--- src/rtl/alu_uart_pkg.sv ---
// Shared constants for the UART ALU: frame header, framer state codes, logic-unit opcodes.
package alu_uart_pkg;

    localparam logic [7:0] DEFAULT_HDR_BYTE = 8'hA5;

    localparam logic [2:0] IDLE  = 3'd0;
    localparam logic [2:0] OPC   = 3'd1;
    localparam logic [2:0] OPA   = 3'd2;
    localparam logic [2:0] OPB_S = 3'd3;
    localparam logic [2:0] CHK   = 3'd4;
    localparam logic [2:0] ISSUE = 3'd5;

    localparam logic [3:0] AND_OP  = 4'd0;
    localparam logic [3:0] OR_OP   = 4'd1;
    localparam logic [3:0] XOR_OP  = 4'd2;
    localparam logic [3:0] NAND_OP = 4'd3;
    localparam logic [3:0] NOR_OP  = 4'd4;
    localparam logic [3:0] XNOR_OP = 4'd5;
    localparam logic [3:0] NOT_OP  = 4'd6;

    // States in which the inter-byte gap is policed.
    function automatic logic gap_timed_state(input logic [2:0] s);
        return (s == OPC) || (s == OPA) || (s == OPB_S) || (s == CHK);
    endfunction

endpackage

--- src/rtl/alu_cmd_framer_byte_gap_timer.sv ---
// Inter-byte gap timer: expire is asserted on the TIMEOUT_CYCLES-th enabled cycle without a clear.
module byte_gap_timer #(
    parameter int unsigned TIMEOUT_CYCLES = 100000
) (
    input  logic clk,
    input  logic rst,
    input  logic clear,
    input  logic enable,
    output logic expire
);

    localparam int unsigned CW = $clog2(TIMEOUT_CYCLES + 1);

    logic [CW-1:0] count_q, count_d;

    assign expire = enable && (count_q == CW'(TIMEOUT_CYCLES - 1));

    always_comb begin
        count_d = count_q;
        if (clear || !enable) begin
            count_d = '0;
        end else if (!expire) begin
            count_d = count_q + 1'b1;
        end
    end

    always_ff @(posedge clk) begin
        if (rst) begin
            count_q <= '0;
        end else begin
            count_q <= count_d;
        end
    end

endmodule

--- src/rtl/alu_cmd_framer.sv ---
// Byte-stream to command framer for the ALU logic unit (HDR, OPC, A, B[, CHK]).
// Optional trailing XOR checksum byte enabled by `define ALU_FRAMER_CHECKSUM_EN.
module alu_cmd_framer
    import alu_uart_pkg::*;
#(
    parameter int unsigned N              = 16,
    parameter logic [7:0]  HDR_BYTE       = alu_uart_pkg::DEFAULT_HDR_BYTE,
    parameter int unsigned TIMEOUT_CYCLES = 100000
) (
    input  logic                clk,
    input  logic                rst,
    input  logic [7:0]          rx_data,
    input  logic                rx_valid,
    output logic                op_valid,
    input  logic                op_ready,
    output logic [3:0]          opcode,
    output logic signed [N-1:0] a,
    output logic signed [N-1:0] b,
    output logic                busy,
    output logic                frame_err,
    output logic                drop_err
);

    localparam int unsigned OPB  = N / 8;
    localparam logic [2:0]  LAST = 3'(OPB - 1);

    logic [2:0]   state_q, state_d;
    logic [2:0]   cnt_q, cnt_d;
    logic [3:0]   opc_sh_q, opc_sh_d;
    logic [N-1:0] a_sh_q, a_sh_d, b_sh_q, b_sh_d;
    logic [3:0]   opcode_q, opcode_d;
    logic [N-1:0] a_q, a_d, b_q, b_d;
    logic         op_valid_q, op_valid_d;
    logic         frame_err_q, frame_err_d;
    logic         drop_err_q, drop_err_d;
    logic         gap_expire;
`ifdef ALU_FRAMER_CHECKSUM_EN
    logic [7:0]   chk_q, chk_d;
`endif

    byte_gap_timer #(
        .TIMEOUT_CYCLES(TIMEOUT_CYCLES)
    ) u_gap_timer (
        .clk    (clk),
        .rst    (rst),
        .clear  (rx_valid || (state_d != state_q)),
        .enable (gap_timed_state(state_q)),
        .expire (gap_expire)
    );

    always_comb begin
        state_d     = state_q;
        cnt_d       = cnt_q;
        opc_sh_d    = opc_sh_q;
        a_sh_d      = a_sh_q;
        b_sh_d      = b_sh_q;
        opcode_d    = opcode_q;
        a_d         = a_q;
        b_d         = b_q;
        op_valid_d  = op_valid_q;
        frame_err_d = 1'b0;
        drop_err_d  = 1'b0;
`ifdef ALU_FRAMER_CHECKSUM_EN
        chk_d       = chk_q;
`endif
        // A byte in the expiry cycle wins; the timer only fires on a silent cycle.
        if (gap_expire && !rx_valid) begin
            frame_err_d = 1'b1;
            state_d     = IDLE;
        end else begin
            case (state_q)
                IDLE: begin
                    if (rx_valid && rx_data == HDR_BYTE) state_d = OPC;
                end
                OPC: begin
                    if (rx_valid) begin
                        if (rx_data[7:4] != 4'h0) begin
                            frame_err_d = 1'b1;
                            state_d     = IDLE;
                        end else begin
                            opc_sh_d = rx_data[3:0];
                            cnt_d    = '0;
                            state_d  = OPA;
`ifdef ALU_FRAMER_CHECKSUM_EN
                            chk_d    = rx_data;
`endif
                        end
                    end
                end
                OPA: begin
                    if (rx_valid) begin
                        a_sh_d = N'({a_sh_q, rx_data});
`ifdef ALU_FRAMER_CHECKSUM_EN
                        chk_d  = chk_q ^ rx_data;
`endif
                        if (cnt_q == LAST) begin
                            cnt_d   = '0;
                            state_d = OPB_S;
                        end else begin
                            cnt_d = cnt_q + 3'd1;
                        end
                    end
                end
                OPB_S: begin
                    if (rx_valid) begin
                        b_sh_d = N'({b_sh_q, rx_data});
`ifdef ALU_FRAMER_CHECKSUM_EN
                        chk_d  = chk_q ^ rx_data;
`endif
                        if (cnt_q == LAST) begin
                            cnt_d = '0;
`ifdef ALU_FRAMER_CHECKSUM_EN
                            state_d = CHK;
`else
                            state_d    = ISSUE;
                            op_valid_d = 1'b1;
                            opcode_d   = opc_sh_q;
                            a_d        = a_sh_q;
                            b_d        = b_sh_d;
`endif
                        end else begin
                            cnt_d = cnt_q + 3'd1;
                        end
                    end
                end
`ifdef ALU_FRAMER_CHECKSUM_EN
                CHK: begin
                    if (rx_valid) begin
                        if (rx_data == chk_q) begin
                            state_d    = ISSUE;
                            op_valid_d = 1'b1;
                            opcode_d   = opc_sh_q;
                            a_d        = a_sh_q;
                            b_d        = b_sh_q;
                        end else begin
                            frame_err_d = 1'b1;
                            state_d     = IDLE;
                        end
                    end
                end
`endif
                ISSUE: begin
                    // The accept cycle already behaves as IDLE for an incoming byte.
                    if (op_ready) begin
                        op_valid_d = 1'b0;
                        state_d    = (rx_valid && rx_data == HDR_BYTE) ? OPC : IDLE;
                    end else if (rx_valid) begin
                        drop_err_d = 1'b1;
                    end
                end
                default: state_d = IDLE;
            endcase
        end
    end

    always_ff @(posedge clk) begin
        if (rst) begin
            state_q     <= IDLE;
            cnt_q       <= '0;
            opc_sh_q    <= '0;
            a_sh_q      <= '0;
            b_sh_q      <= '0;
            opcode_q    <= '0;
            a_q         <= '0;
            b_q         <= '0;
            op_valid_q  <= 1'b0;
            frame_err_q <= 1'b0;
            drop_err_q  <= 1'b0;
`ifdef ALU_FRAMER_CHECKSUM_EN
            chk_q       <= '0;
`endif
        end else begin
            state_q     <= state_d;
            cnt_q       <= cnt_d;
            opc_sh_q    <= opc_sh_d;
            a_sh_q      <= a_sh_d;
            b_sh_q      <= b_sh_d;
            opcode_q    <= opcode_d;
            a_q         <= a_d;
            b_q         <= b_d;
            op_valid_q  <= op_valid_d;
            frame_err_q <= frame_err_d;
            drop_err_q  <= drop_err_d;
`ifdef ALU_FRAMER_CHECKSUM_EN
            chk_q       <= chk_d;
`endif
        end
    end

    assign op_valid  = op_valid_q;
    assign opcode    = opcode_q;
    assign a         = a_q;
    assign b         = b_q;
    assign busy      = (state_q != IDLE);
    assign frame_err = frame_err_q;
    assign drop_err  = drop_err_q;

endmodule

--- config.mk ---
export PLATFORM = asap7
export DESIGN_NAME = alu_cmd_framer
export DESIGN_NICKNAME = d
export VERILOG_FILES = /design/src/rtl/alu_uart_pkg.sv /design/src/rtl/alu_cmd_framer_byte_gap_timer.sv /design/src/rtl/alu_cmd_framer.sv
export SDC_FILE = /design/constraint.sdc
export NUM_CORES = 1
export LEC_CHECK = 0
export BUFFER_PORTS_ARGS = -buffer_cell BUFx2_ASAP7_75t_R
export CAP_MARGIN = 25
export CORE_MARGIN = 1.2
export CORE_UTILIZATION = 58
export CORNER = TC
export CTS_CLUSTER_DIAMETER = 5
export CTS_CLUSTER_SIZE = 14
export DETAILED_ROUTE_END_ITERATION = 8
export GPL_ROUTABILITY_DRIVEN = 1
export PLACE_DENSITY = 0.84
export SETUP_SLACK_MARGIN = 5.0
export SYNTH_ARGS = -nofsm -noshare
export SYNTH_HDL_FRONTEND = slang
export SYNTH_SLANG_ARGS = --single-unit
--- constraint.sdc ---
# times in ps, capacitances in fF
create_clock -name clk -period 457 [get_ports clk]
set_input_delay 68.55 -clock clk [delete_from_list [all_inputs] [get_ports clk]]
set_output_delay 68.55 -clock clk [all_outputs]
set_load 10 [all_outputs]
==> results.tsv, run 1 <==
stage	metric	value	unit
outcome	outcome	completed	
floorplan	fp.dieArea	150	sq um
timing	hold_viol	0	
worst_setup_path	rrSetupSlack	71	ps
clock_tree	clock-sinks	90	
timing	tightest_slew	176	ps
detailed_routing	wl_m4	90	um
timing	slew_violations	0	
final_layout	fin_util	67.5	%
worst_setup_path	start_kind	register	
grt	grt_pass1_wl	1560	um
synth	yosysWarnings	1	
flow_run	cap_viol_max_count	0	
grt	grt_max_degree	72	
clock_tree	root_buffer	BUFx2	
timing	setup_viol	0	
detailed_routing	firstDrtPassIters	4	
worst_setup_path	worstPathArrival	453	ps
synth	syn_area_per_cell	0.131	sq um
final_layout	nNetsFinal	478	
synth	synth.most_common_cell	DFFHQNx1	
worst_setup_path	required	524	ps
clock_tree	clk_latency	68	ps
synth	ys.flop_type	DFFHQNx1	
floorplan	rows	35	
floorplan	core	92.4	sq um
final_layout	area_growth	11.0	%
detailed_routing	vias_per_cell	7.04	
floorplan	die_h	12.2	um
synth	ys_seq_area_share	46.7	%
detailed_routing	wl_m2	382	um
timing	rsz0062_at_grt	no	
timing	final.setup_skew	6.34	ps
detailed_routing	wl	953	um
power_and_ir_drop	peakVddDrop	2.72	mV
synth	ys_types	26	
synth	syn-cell-area	56.2	sq um
place	hpwl	659	um
worst_setup_path	cp-end-kind	register	
worst_setup_path	cp-startpoint	state_q[1]$_SDFF_PP0_	
synth	yosys.area.top_type	DFFHQNx1	
worst_hold_path	hp-class	in2reg	
synth	synth_top_cell_area_share	46.7	%
detailed_routing	dr_wl_m3	450	um
detailed_routing	wl_per_cell	1.76	um
timing	min_period_over_period	84.4	%
detailed_routing	drtAntennaViolNets	0	
worst_setup_path	crit_type	reg2reg	
detailed_routing	drt_iter0_markers	117	
grt	grt_usage	7.74	%
floorplan	die_width	12.2	um
worst_setup_path	crit_fanout	17	
detailed_routing	vias	3806	
place	io_buffer_count	51	
final_layout	stdcell_area	62.4	sq um
synth	synthTopCellsByArea	DFFHQNx1 47%, OA211x2 14%, NAND2x1 10%, INVx1 5.5%, BUFx2 3.5%	
clock_tree	htreeDepth	3	
place	gp_congestion	0.546	
worst_setup_path	rr_endpoint	u_gap_timer.count_q[5]$_SDFFE_PP0N_	
power_and_ir_drop	power_density	6400	mW/mm^2
floorplan	start_util	60.8	%
worst_setup_path	critPathCapture	u_gap_timer.count_q[5]$_SDFFE_PP0N_	
place	place_area	60.2	sq um
final_layout	drive_above_1_share	36.7	%
final_layout	n_antenna_cell	0	
synth	synth_common_cells	90 x DFFHQNx1, 71 x INVx1, 69 x OA211x2	
synth	async_flop_share	0	%
synth	ys_ff_latch	90	
clock_tree	ctsHoldBuffers	0	
grt	grt_pass1_vias	3389	
power_and_ir_drop	leakage	62.8	nW
detailed_routing	remaining_drc_errors	0	
clock_tree	clk_pin_slew	44	ps
clock_tree	cts_buffer_depth	2	
synth	syn-num-nets	440	
clock_tree	numCtsBuffers	9	
clock_tree	cts_resized	0	
timing	slew_headroom	45.1	%
synth	syn_inst	428	
clock_tree	cts_setup_buffers	0	
worst_setup_path	reg2regPathDepth	6	
grt	grt-ovfl-total	0	
clock_tree	cts_tree	done	
timing	fin_crit	386	ps
floorplan	top_level_ports	52	
worst_setup_path	r2r_start	state_q[1]$_SDFF_PP0_	
timing	fmax	2590	MHz
timing	setup-tns-final	0	ps
==> cell usage in the layout, fill, tap and decap left out, types with 3 or more instances in the layout <==
cell | synthesis | layout
OR5x1 | 7 | 7
BUFx3 | 1 | 4
OR4x1 | 11 | 11
DFFHQNx1 | 90 | 90
AND5x1 | 4 | 4
NOR2x1 | 5 | 5
BUFx2 | 27 | 60
OA211x2 | 69 | 69
AO21x1 | 4 | 4
AND2x2 | 10 | 10
NAND2x1 | 66 | 66
OA21x2 | 3 | 3
XNOR2x2 | 3 | 3
INVx1 | 71 | 70
OR2x2 | 9 | 9
OR3x1 | 7 | 7
XOR2x2 | 5 | 5
AND4x1 | 7 | 7
AND3x1 | 16 | 16
OAI21x1 | 6 | 6
==> cell type report <==
cell class,instances,area [sq um]
fillers,483,30.0
well taps,70,2.04
multi-input cells,239,24.8
repair buffers,55,4.07
clock inverters,3,0.262
flip-flops and latches,90,26.2
clock buffers,13,1.85
inverters,71,3.12
==> stage by stage <==
stage | power (mW) | worst slack [ps] | instances | hold slack (ps)
final | 0.399 | 71.1 | 541 | 9.26
after global routing | 0.406 | 64.1 | 541 | 5.90
after CTS | 0.400 | 75.4 | 541 | 8.79
after detailed placement | 0.249 | 80.7 | 525 | 75.6
after global placement | 0.249 | 91.9 | 525 | 75.2
after floorplan | 0.246 | 125 | 428 | 63.3
==> cells by family (layout without fill, tap and decap cells) <==
kind of cell              count (synthesis)  count (layout)  share of synthesized area, %
xor gates and xnor gates                  9               9                          2.60
DFF                                      90              90                          46.7
buffers and inverters                    99             142                          9.19
and+or+nand+nor                         144             144                          23.7
AOI/OAI and AO/OA                        86              86                          17.8
==> sequential cells by signal, summed over array words and instances (netlist names) <==
name                 cells
drop_err                 1
opc_sh_q                 4
op_valid                 1
a                       16
b_sh_q                   8
u_gap_timer.count_q     17
a_sh_q                  16
b                       16
frame_err                1
opcode                   4
cnt_q                    3
state_q                  3
==> worst min path at each step <==
stage,from,to,slack (ps),cells after the start
CTS,rst,frame_err$_SDFF_PP0_,9,2
detailed placement,a[2]$_SDFFE_PP0P_,a[2]$_SDFFE_PP0P_,76,2
floorplan,rst,frame_err$_SDFF_PP0_,63,1
finish,rst,frame_err$_SDFF_PP0_,9,2
global placement,u_gap_timer.count_q[15]$_SDFFE_PP0N_,u_gap_timer.count_q[15]$_SDFFE_PP0N_,75,2
global route,rst,frame_err$_SDFF_PP0_,6,2
==> power by group <==
| part | switching [mW] | leakage (nW) | internal [mW] | total, mW |
|---|---|---|---|---|
| sequential | 0.0000189 | 19.7 | 0.231 | 0.231 |
| clock | 0.0816 | 2.80 | 0.0795 | 0.161 |
| combinational | 0.00543 | 40.3 | 0.00190 | 0.00738 |
==> worst max-delay path, cell delays in order, from the launching register on <==
cell and delay, ps:
DFFHQNx1 102, NAND2x1 44, XOR2x2 34, OR5x1 60, AO21x1 28, AND3x1 52
OA211x2 62
==> routing by layer <==
metal  vias to the layer above  track usage, %  part of all wire (%)
M1                        1513               -                     -
M2                        2033            18.5                    40
M3                         223            14.6                    47
M4                          37            2.34                   9.4
M5                           0            2.47                   3.1
M6                           0               0                     0
M7                           -               0                     0
No activity file was read; power rests on OpenSTA's default activity.
==> run 2: changes to the inputs <==
--- a/config.mk
+++ b/config.mk
@@ -8,13 +8,13 @@
 export BUFFER_PORTS_ARGS = -buffer_cell BUFx2_ASAP7_75t_R
 export CAP_MARGIN = 25
 export CORE_MARGIN = 1.2
-export CORE_UTILIZATION = 58
+export CORE_UTILIZATION = 53
 export CORNER = TC
 export CTS_CLUSTER_DIAMETER = 5
 export CTS_CLUSTER_SIZE = 14
 export DETAILED_ROUTE_END_ITERATION = 8
 export GPL_ROUTABILITY_DRIVEN = 1
-export PLACE_DENSITY = 0.84
+export PLACE_DENSITY = 0.81
 export SETUP_SLACK_MARGIN = 5.0
 export SYNTH_ARGS = -nofsm -noshare
 export SYNTH_HDL_FRONTEND = slang
==> constraint.sdc (replaced) <==
# times in ps, capacitances in fF
create_clock -name clk -period 350 [get_ports clk]
set_input_delay 52.5 -clock clk [delete_from_list [all_inputs] [get_ports clk]]
set_output_delay 52.5 -clock clk [all_outputs]
set_load 10 [all_outputs]
==> results.tsv, run 2 (synthesis results as in run 1) <==
stage	metric	value	unit	change
outcome	outcome	completed		unchanged
grt	grt_pass1_wl	1620	um	was 1560 um
floorplan	fp.dieArea	161	sq um	was 150 sq um
timing	setup-tns-final	0	ps	unchanged
floorplan	top_level_ports	52		unchanged
power_and_ir_drop	peakVddDrop	3.98	mV	was 2.72 mV
worst_setup_path	crit_fanout	6		was 17
clock_tree	cts_buffer_depth	2		unchanged
clock_tree	root_buffer	BUFx2		unchanged
clock_tree	clock-sinks	90		unchanged
timing	setup_viol	0		unchanged
place	hpwl	689	um	was 659 um
timing	fin_ws	28.8	ps	was 71.1 ps
grt	grt_pass1_vias	3520		was 3,389
worst_setup_path	crit_top_cell	OR5x1		
detailed_routing	vias	3834		was 3,806
worst_setup_path	start_kind	register		unchanged
final_layout	nNetsFinal	488		was 478
detailed_routing	wl	975	um	was 953 um
timing	rsz0062_at_grt	no		unchanged
final_layout	mostFrequentLayoutCell	DFFHQNx1		unchanged
timing	fmax	3110	MHz	was 2590 MHz
timing	hold_viol	0		unchanged
detailed_routing	firstDrtPassIters	4		unchanged
floorplan	core	102	sq um	was 92.4 sq um
timing	slew_headroom	57.2	%	was 45.1%
timing	min_period_over_period	91.8	%	was 84.4%
place	gp_congestion	0.538		was 0.546
worst_hold_path	hp-class	in2reg		unchanged
timing	tightest_slew	137	ps	was 176 ps
final_layout	layout_common_cells	90 x DFFHQNx1, 70 x INVx1, 69 x OA211x2, 66 x NAND2x1, 61 x BUFx2		was 90 x DFFHQNx1, 70 x INVx1, 69 x OA211x2, 66 x NAND2x1, 60 x BUFx2
detailed_routing	wl_per_cell	1.76	um	about the same
worst_setup_path	slowest_delay	76	ps	was 102 ps
floorplan	start_util	55.1	%	was 60.8%
worst_setup_path	required	407	ps	was 524 ps
final_layout	fillCellCount	501		was 483
clock_tree	cts_tree	done		unchanged
final_layout	drive_above_1_share	38.0	%	was 36.7%
grt	grt_max_degree	72		unchanged
floorplan	die_h	12.7	um	was 12.2 um
timing	fin_crit	321	ps	was 386 ps
worst_setup_path	cp_cell_sequence	OR5x1, OR5x1, OR4x1, OR3x1, XNOR2x1, AND2x4		was NAND2x1, XOR2x2, OR5x1, AO21x1, AND3x1, OA211x2
final_layout	largest_reg_flops	17		unchanged
place	io_buffer_count	51		unchanged
detailed_routing	remaining_drc_errors	0		unchanged
final_layout	n_antenna_cell	0		unchanged
worst_setup_path	crit_type	reg2reg		unchanged
clock_tree	clk_latency	69	ps	was 68 ps
final_layout	regMostFlops	u_gap_timer.count_q		unchanged
detailed_routing	drt_iter0_markers	124		was 117
clock_tree	htreeDepth	3		unchanged
detailed_routing	vias_per_cell	6.91		was 7.04
power_and_ir_drop	total_power	0.516	mW	was 0.399 mW
clock_tree	numCtsBuffers	9		unchanged
worst_setup_path	cpMaxStageDelayCell	DFFHQNx1		unchanged
place	dp_slack	38.9	ps	was 80.7 ps
grt	grt-ovfl-total	0		unchanged
final_layout	area_growth	12.7	%	was 11.0%
power_and_ir_drop	power_density	8150	mW/mm^2	was 6400 mW/mm^2
worst_setup_path	worstPathArrival	378	ps	was 453 ps
timing	slew_violations	0		unchanged
timing	holdWs	6.93	ps	was 9.26 ps
floorplan	die_width	12.7	um	was 12.2 um
floorplan	rows	37		was 35
worst_setup_path	cp-end-kind	register		unchanged
clock_tree	cts_resized	0		unchanged
power_and_ir_drop	leakage	64.8	nW	was 62.8 nW
detailed_routing	drtAntennaViolNets	0		unchanged
timing	final.setup_skew	6.81	ps	was 6.34 ps
grt	grt_usage	7.50	%	was 7.74%
clock_tree	clk_pin_slew	43	ps	was 44 ps
flow_run	cap_viol_max_count	0		unchanged
==> run 2: cell types whose count changed in the layout (fill, tap and decap cells not counted), sizes merged <==
cell | before | now
INV | 74 | 73
BUF | 68 | 79
==> run 2: final cells by class <==
type	instances	area [sq um]	area share, %
clock buffer	14	1.82	2.88
clock inverter	2	0.233	0.368
inverter	71	3.12	4.93
multi-input combinational	239	24.8	39.1
sequential	90	26.2	41.4
tap	74	2.16	3.41
timing repair buffer	65	4.99	7.87
==> run 2: worst max-delay path: cells and delay by family, from the launching register on <==
| kind | cells | cell delay, ps |
|---|---|---|
| AND/OR/NAND/NOR | 5 | 217 |
| XOR/XNOR | 1 | 16 |
| flip-flops | 1 | 76 |
==> run 2: final timing paths <==
path | to | slack [ps] | cells past startpoint | start
max | u_gap_timer.count_q[16]$_SDFFE_PP0N_ | 29 | 6 | u_gap_timer.count_q[1]$_SDFFE_PP0N_
min reg2reg | a[11]$_SDFFE_PP0P_ | 71 | 2 | a_sh_q[11]$_SDFFE_PP0P_
max reg2reg | u_gap_timer.count_q[16]$_SDFFE_PP0N_ | 29 | 6 | u_gap_timer.count_q[1]$_SDFFE_PP0N_
min | frame_err$_SDFF_PP0_ | 7 | 3 | rst
==> run 2: per-layer routing <==
| metal | vias to the layer above | part of all wire, % | routed length, um | GRT usage, % |
|---|---|---|---|---|
| M6 | 0 | 0.21 | 2 | 0 |
| M2 | 2009 | 40 | 394 | 17.4 |
| M3 | 248 | 47 | 456 | 14.2 |
| M4 | 41 | 8.8 | 86 | 2.10 |
| M1 | 1534 | - | - | - |
| M5 | 2 | 3.5 | 34 | 3.04 |
| M7 | - | 0 | 0 | 0 |
==> run 2: what timing repair did <==
| action | in CTS | in global routing |
|---|---|---|
| endpoints found under the hold margin | 2 | 0 |
| hold buffers | 1 | 0 |
| endpoints found under the setup margin | 0 | 0 |
| setup buffers | 0 | 0 |
==> run 2: stage by stage <==
step           utilization, %  area, sq um  instances
2_1_floorplan               -         56.2        428
3_3_place_gp             60.0         61.2        538
3_5_place_dp             60.0         61.2        538
4_1_cts                  62.1         63.3        555
5_1_grt                  62.1         63.3        555
6_report                 62.1         63.3        555
==> run 2: where the power goes <==
| part | internal [mW] | total [mW] | switching (mW) |
|---|---|---|---|
| Combinational | 0.00264 | 0.00972 | 0.00704 |
| Clock | 0.0991 | 0.205 | 0.106 |
| Sequential | 0.301 | 0.301 | 0.0000184 |
==> run 3: changes to the inputs <==
--- a/config.mk
+++ b/config.mk
@@ -5,6 +5,7 @@
 export SDC_FILE = /design/constraint.sdc
 export NUM_CORES = 1
 export LEC_CHECK = 0
+export ABC_AREA = 1
 export BUFFER_PORTS_ARGS = -buffer_cell BUFx2_ASAP7_75t_R
 export CAP_MARGIN = 25
 export CORE_MARGIN = 1.2
==> results.tsv, run 3 <==
stage	metric	value	unit	change
synth	ys_ff_latch	90		unchanged
floorplan	top_level_ports	52		unchanged
worst_setup_path	crit_type	reg2reg		unchanged
timing	setup-tns-final	0	ps	unchanged
place	gp_congestion	0.556		was 0.538
synth	synthTopCellsByArea	DFFHQNx1 43%, OA21x2 11%, NAND2x1 7.2%, INVx1 6.6%, OA211x2 5.9%		was DFFHQNx1 47%, OA211x2 14%, NAND2x1 10%, INVx1 5.5%, BUFx2 3.5%
power_and_ir_drop	peakVddDrop	4.03	mV	was 3.98 mV
outcome	outcome	completed		unchanged
worst_setup_path	cp-end-kind	register		unchanged
grt	grt_pass1_vias	3635		was 3,520
clock_tree	cts_setup_buffers	0		unchanged
synth	synth.most_common_cell	INVx1		was DFFHQNx1
timing	slew_headroom	52.6	%	was 57.2%
place	dp_cells	596		was 538
synth	yosys.area.top_type	DFFHQNx1		unchanged
synth	syn_area_per_cell	0.128	sq um	was 0.131 sq um
clock_tree	clock-sinks	90		unchanged
synth	syn_inst	483		was 428
clock_tree	numCtsBuffers	9		unchanged
synth	syn-cell-area	61.7	sq um	was 56.2 sq um
timing	min_period_over_period	91.5	%	was 91.8%
detailed_routing	vias	3867		was 3,834
timing	slew_violations	0		unchanged
place	hpwl	716	um	was 689 um
worst_setup_path	r2r_start	state_q[2]$_SDFF_PP0_		was u_gap_timer.count_q[1]$_SDFFE_PP0N_
detailed_routing	drt_iter0_markers	91		was 124
clock_tree	htreeDepth	3		unchanged
final_layout	n_antenna_cell	0		unchanged
synth	ys_types	28		was 26
final_layout	stdcell_count	612		was 555
clock_tree	cts_resized	0		unchanged
grt	grt-busiest-layer	M2		unchanged
worst_setup_path	start_kind	register		unchanged
synth	ys.flop_type	DFFHQNx1		unchanged
final_layout	drive_above_1_share	40.8	%	was 38.0%
synth	yosysWarnings	1		unchanged
detailed_routing	firstDrtPassIters	4		unchanged
worst_hold_path	hp-class	in2reg		unchanged
place	dp_slack	39.4	ps	was 38.9 ps
synth	syn-num-nets	495		was 440
power_and_ir_drop	leakage	67.2	nW	was 64.8 nW
floorplan	fp.dieArea	174	sq um	was 161 sq um
worst_setup_path	crit_fanout	37		was 6
floorplan	start_util	54.5	%	was 55.1%
synth	ys_seq_area_share	42.5	%	was 46.7%
final_layout	layout_common_cells	92 x INVx1, 90 x DFFHQNx1, 66 x OA21x2, 51 x NAND2x1, 51 x BUFx2		was 90 x DFFHQNx1, 70 x INVx1, 69 x OA211x2, 66 x NAND2x1, 61 x BUFx2
grt	grt_max_degree	68		was 72
timing	fmax	3120	MHz	was 3110 MHz
detailed_routing	vias_per_cell	6.32		was 6.91
final_layout	largest_reg_flops	17		unchanged
timing	hold_viol	0		unchanged
grt	grt-ovfl-total	0		unchanged
timing	fin_ws	29.8	ps	was 28.8 ps
final_layout	stdcell_area	68.8	sq um	was 63.3 sq um
clock_tree	clk_latency	66	ps	was 69 ps
floorplan	die_h	13.2	um	was 12.7 um
place	place_area	66.4	sq um	was 61.2 sq um
timing	final.setup_skew	4.28	ps	was 6.81 ps
clock_tree	ctsHoldBuffers	0		was 1
worst_hold_path	worstHoldStart	rst		unchanged
grt	grt_pass1_wl	1650	um	was 1620 um
clock_tree	cts_tree	done		unchanged
grt	grtUsagem4	2.78	%	was 2.10%
worst_setup_path	cp-startpoint	state_q[2]$_SDFF_PP0_		was u_gap_timer.count_q[1]$_SDFFE_PP0N_
grt	grt_usage	7.13	%	was 7.50%
timing	tightest_slew	152	ps	was 137 ps
detailed_routing	wl	990	um	was 975 um
final_layout	mostFrequentLayoutCell	INVx1		was DFFHQNx1
detailed_routing	drtAntennaViolNets	0		unchanged
worst_setup_path	required	403	ps	was 407 ps
grt	grt_use_m3	13.6	%	was 14.2%
floorplan	rows	39		was 37
synth	async_flop_share	0	%	unchanged
synth	synth_common_cells	93 x INVx1, 90 x DFFHQNx1, 66 x OA21x2		was 90 x DFFHQNx1, 71 x INVx1, 69 x OA211x2
detailed_routing	wl_per_cell	1.62	um	was 1.76 um
final_layout	nNetsFinal	541		was 488
timing	rsz0062_at_grt	no		unchanged
worst_setup_path	worstPathArrival	374	ps	was 378 ps
worst_setup_path	rrSetupSlack	30	ps	was 29 ps
final_layout	area_growth	11.4	%	was 12.7%
place	io_buffer_count	51		unchanged
power_and_ir_drop	power_density	7780	mW/mm^2	was 8150 mW/mm^2
clock_tree	clk_pin_slew	29	ps	was 43 ps
grt	grtUsagem2	15.7	%	was 17.4%
detailed_routing	remaining_drc_errors	0		unchanged
final_layout	fillCellCount	566		was 501
final_layout	regMostFlops	u_gap_timer.count_q		unchanged
clock_tree	cts_buffer_depth	2		unchanged
flow_run	cap_viol_max_count	0		unchanged
timing	fin_crit	320	ps	was 321 ps
floorplan	die_width	13.2	um	was 12.7 um
synth	synth_top_cell_area_share	42.5	%	was 46.7%
timing	setup_viol	0		unchanged
clock_tree	root_buffer	BUFx4		was BUFx2
floorplan	core	113	sq um	was 102 sq um
[run 3: cell type report]
class	count	area, sq um	share of cell area, %
repair buffers	57	4.30	6.26
multi-input cells	273	29.1	42.4
well taps	78	2.27	3.31
flip-flops and latches	90	26.2	38.2
clock inverters	4	0.671	0.975
clock buffers	12	1.68	2.44
inverters	98	4.45	6.47
[run 3: logic make-up (layout without fill, tap and decap cells)]
group,count (synthesis),in the layout,share of synthesized area (%)
and+or+nand+nor,134,134,21.9
AOI/OAI and AO/OA,125,125,21.7
buffers and inverters,120,171,10.2
DFF,90,90,42.5
xor gates and xnor gates,14,14,3.64
[run 3: per-layer routing]
layer | vias to the layer above | wire (um)
M6 | 0 | 0
M5 | 0 | 45
M2 | 2059 | 400
M4 | 39 | 73
M7 | - | 0
M1 | 1609 | -
M3 | 160 | 470
[run 3: final timing paths]
path / to / cells past startpoint
worst min register to register: opcode[1]$_SDFFE_PP0P_ / 1
worst max-delay path: b[13]$_SDFFE_PP0P_ / 6
worst max register to register: b[13]$_SDFFE_PP0P_ / 6
worst min-delay path: state_q[1]$_SDFF_PP0_ / 2
[run 3: report_power, final]
group	switching (mW)	internal, mW	total [mW]
Clock	0.113	0.100	0.213
Combinational	0.0112	0.00863	0.0199
Sequential	0.0000211	0.302	0.302
[run 3: critical path: stages, from the launching register on]
cell and delay (ps):
DFFHQNx1 88, INVx4 21, NOR2x1 24, AND3x1 40
NAND2x2 13, INVx2 59, OA21x2 44
[run 3: stage by stage]
stage | power [mW] | hold WS [ps] | utilization [%]
floorplan | 0.331 | 53.5 | -
CTS | 0.537 | 8.82 | 60.8
global route | 0.549 | 5.19 | 60.8
finish | 0.535 | 9.74 | 60.8
detailed placement | 0.335 | 54.8 | 58.7
global placement | 0.335 | 55.0 | 58.7
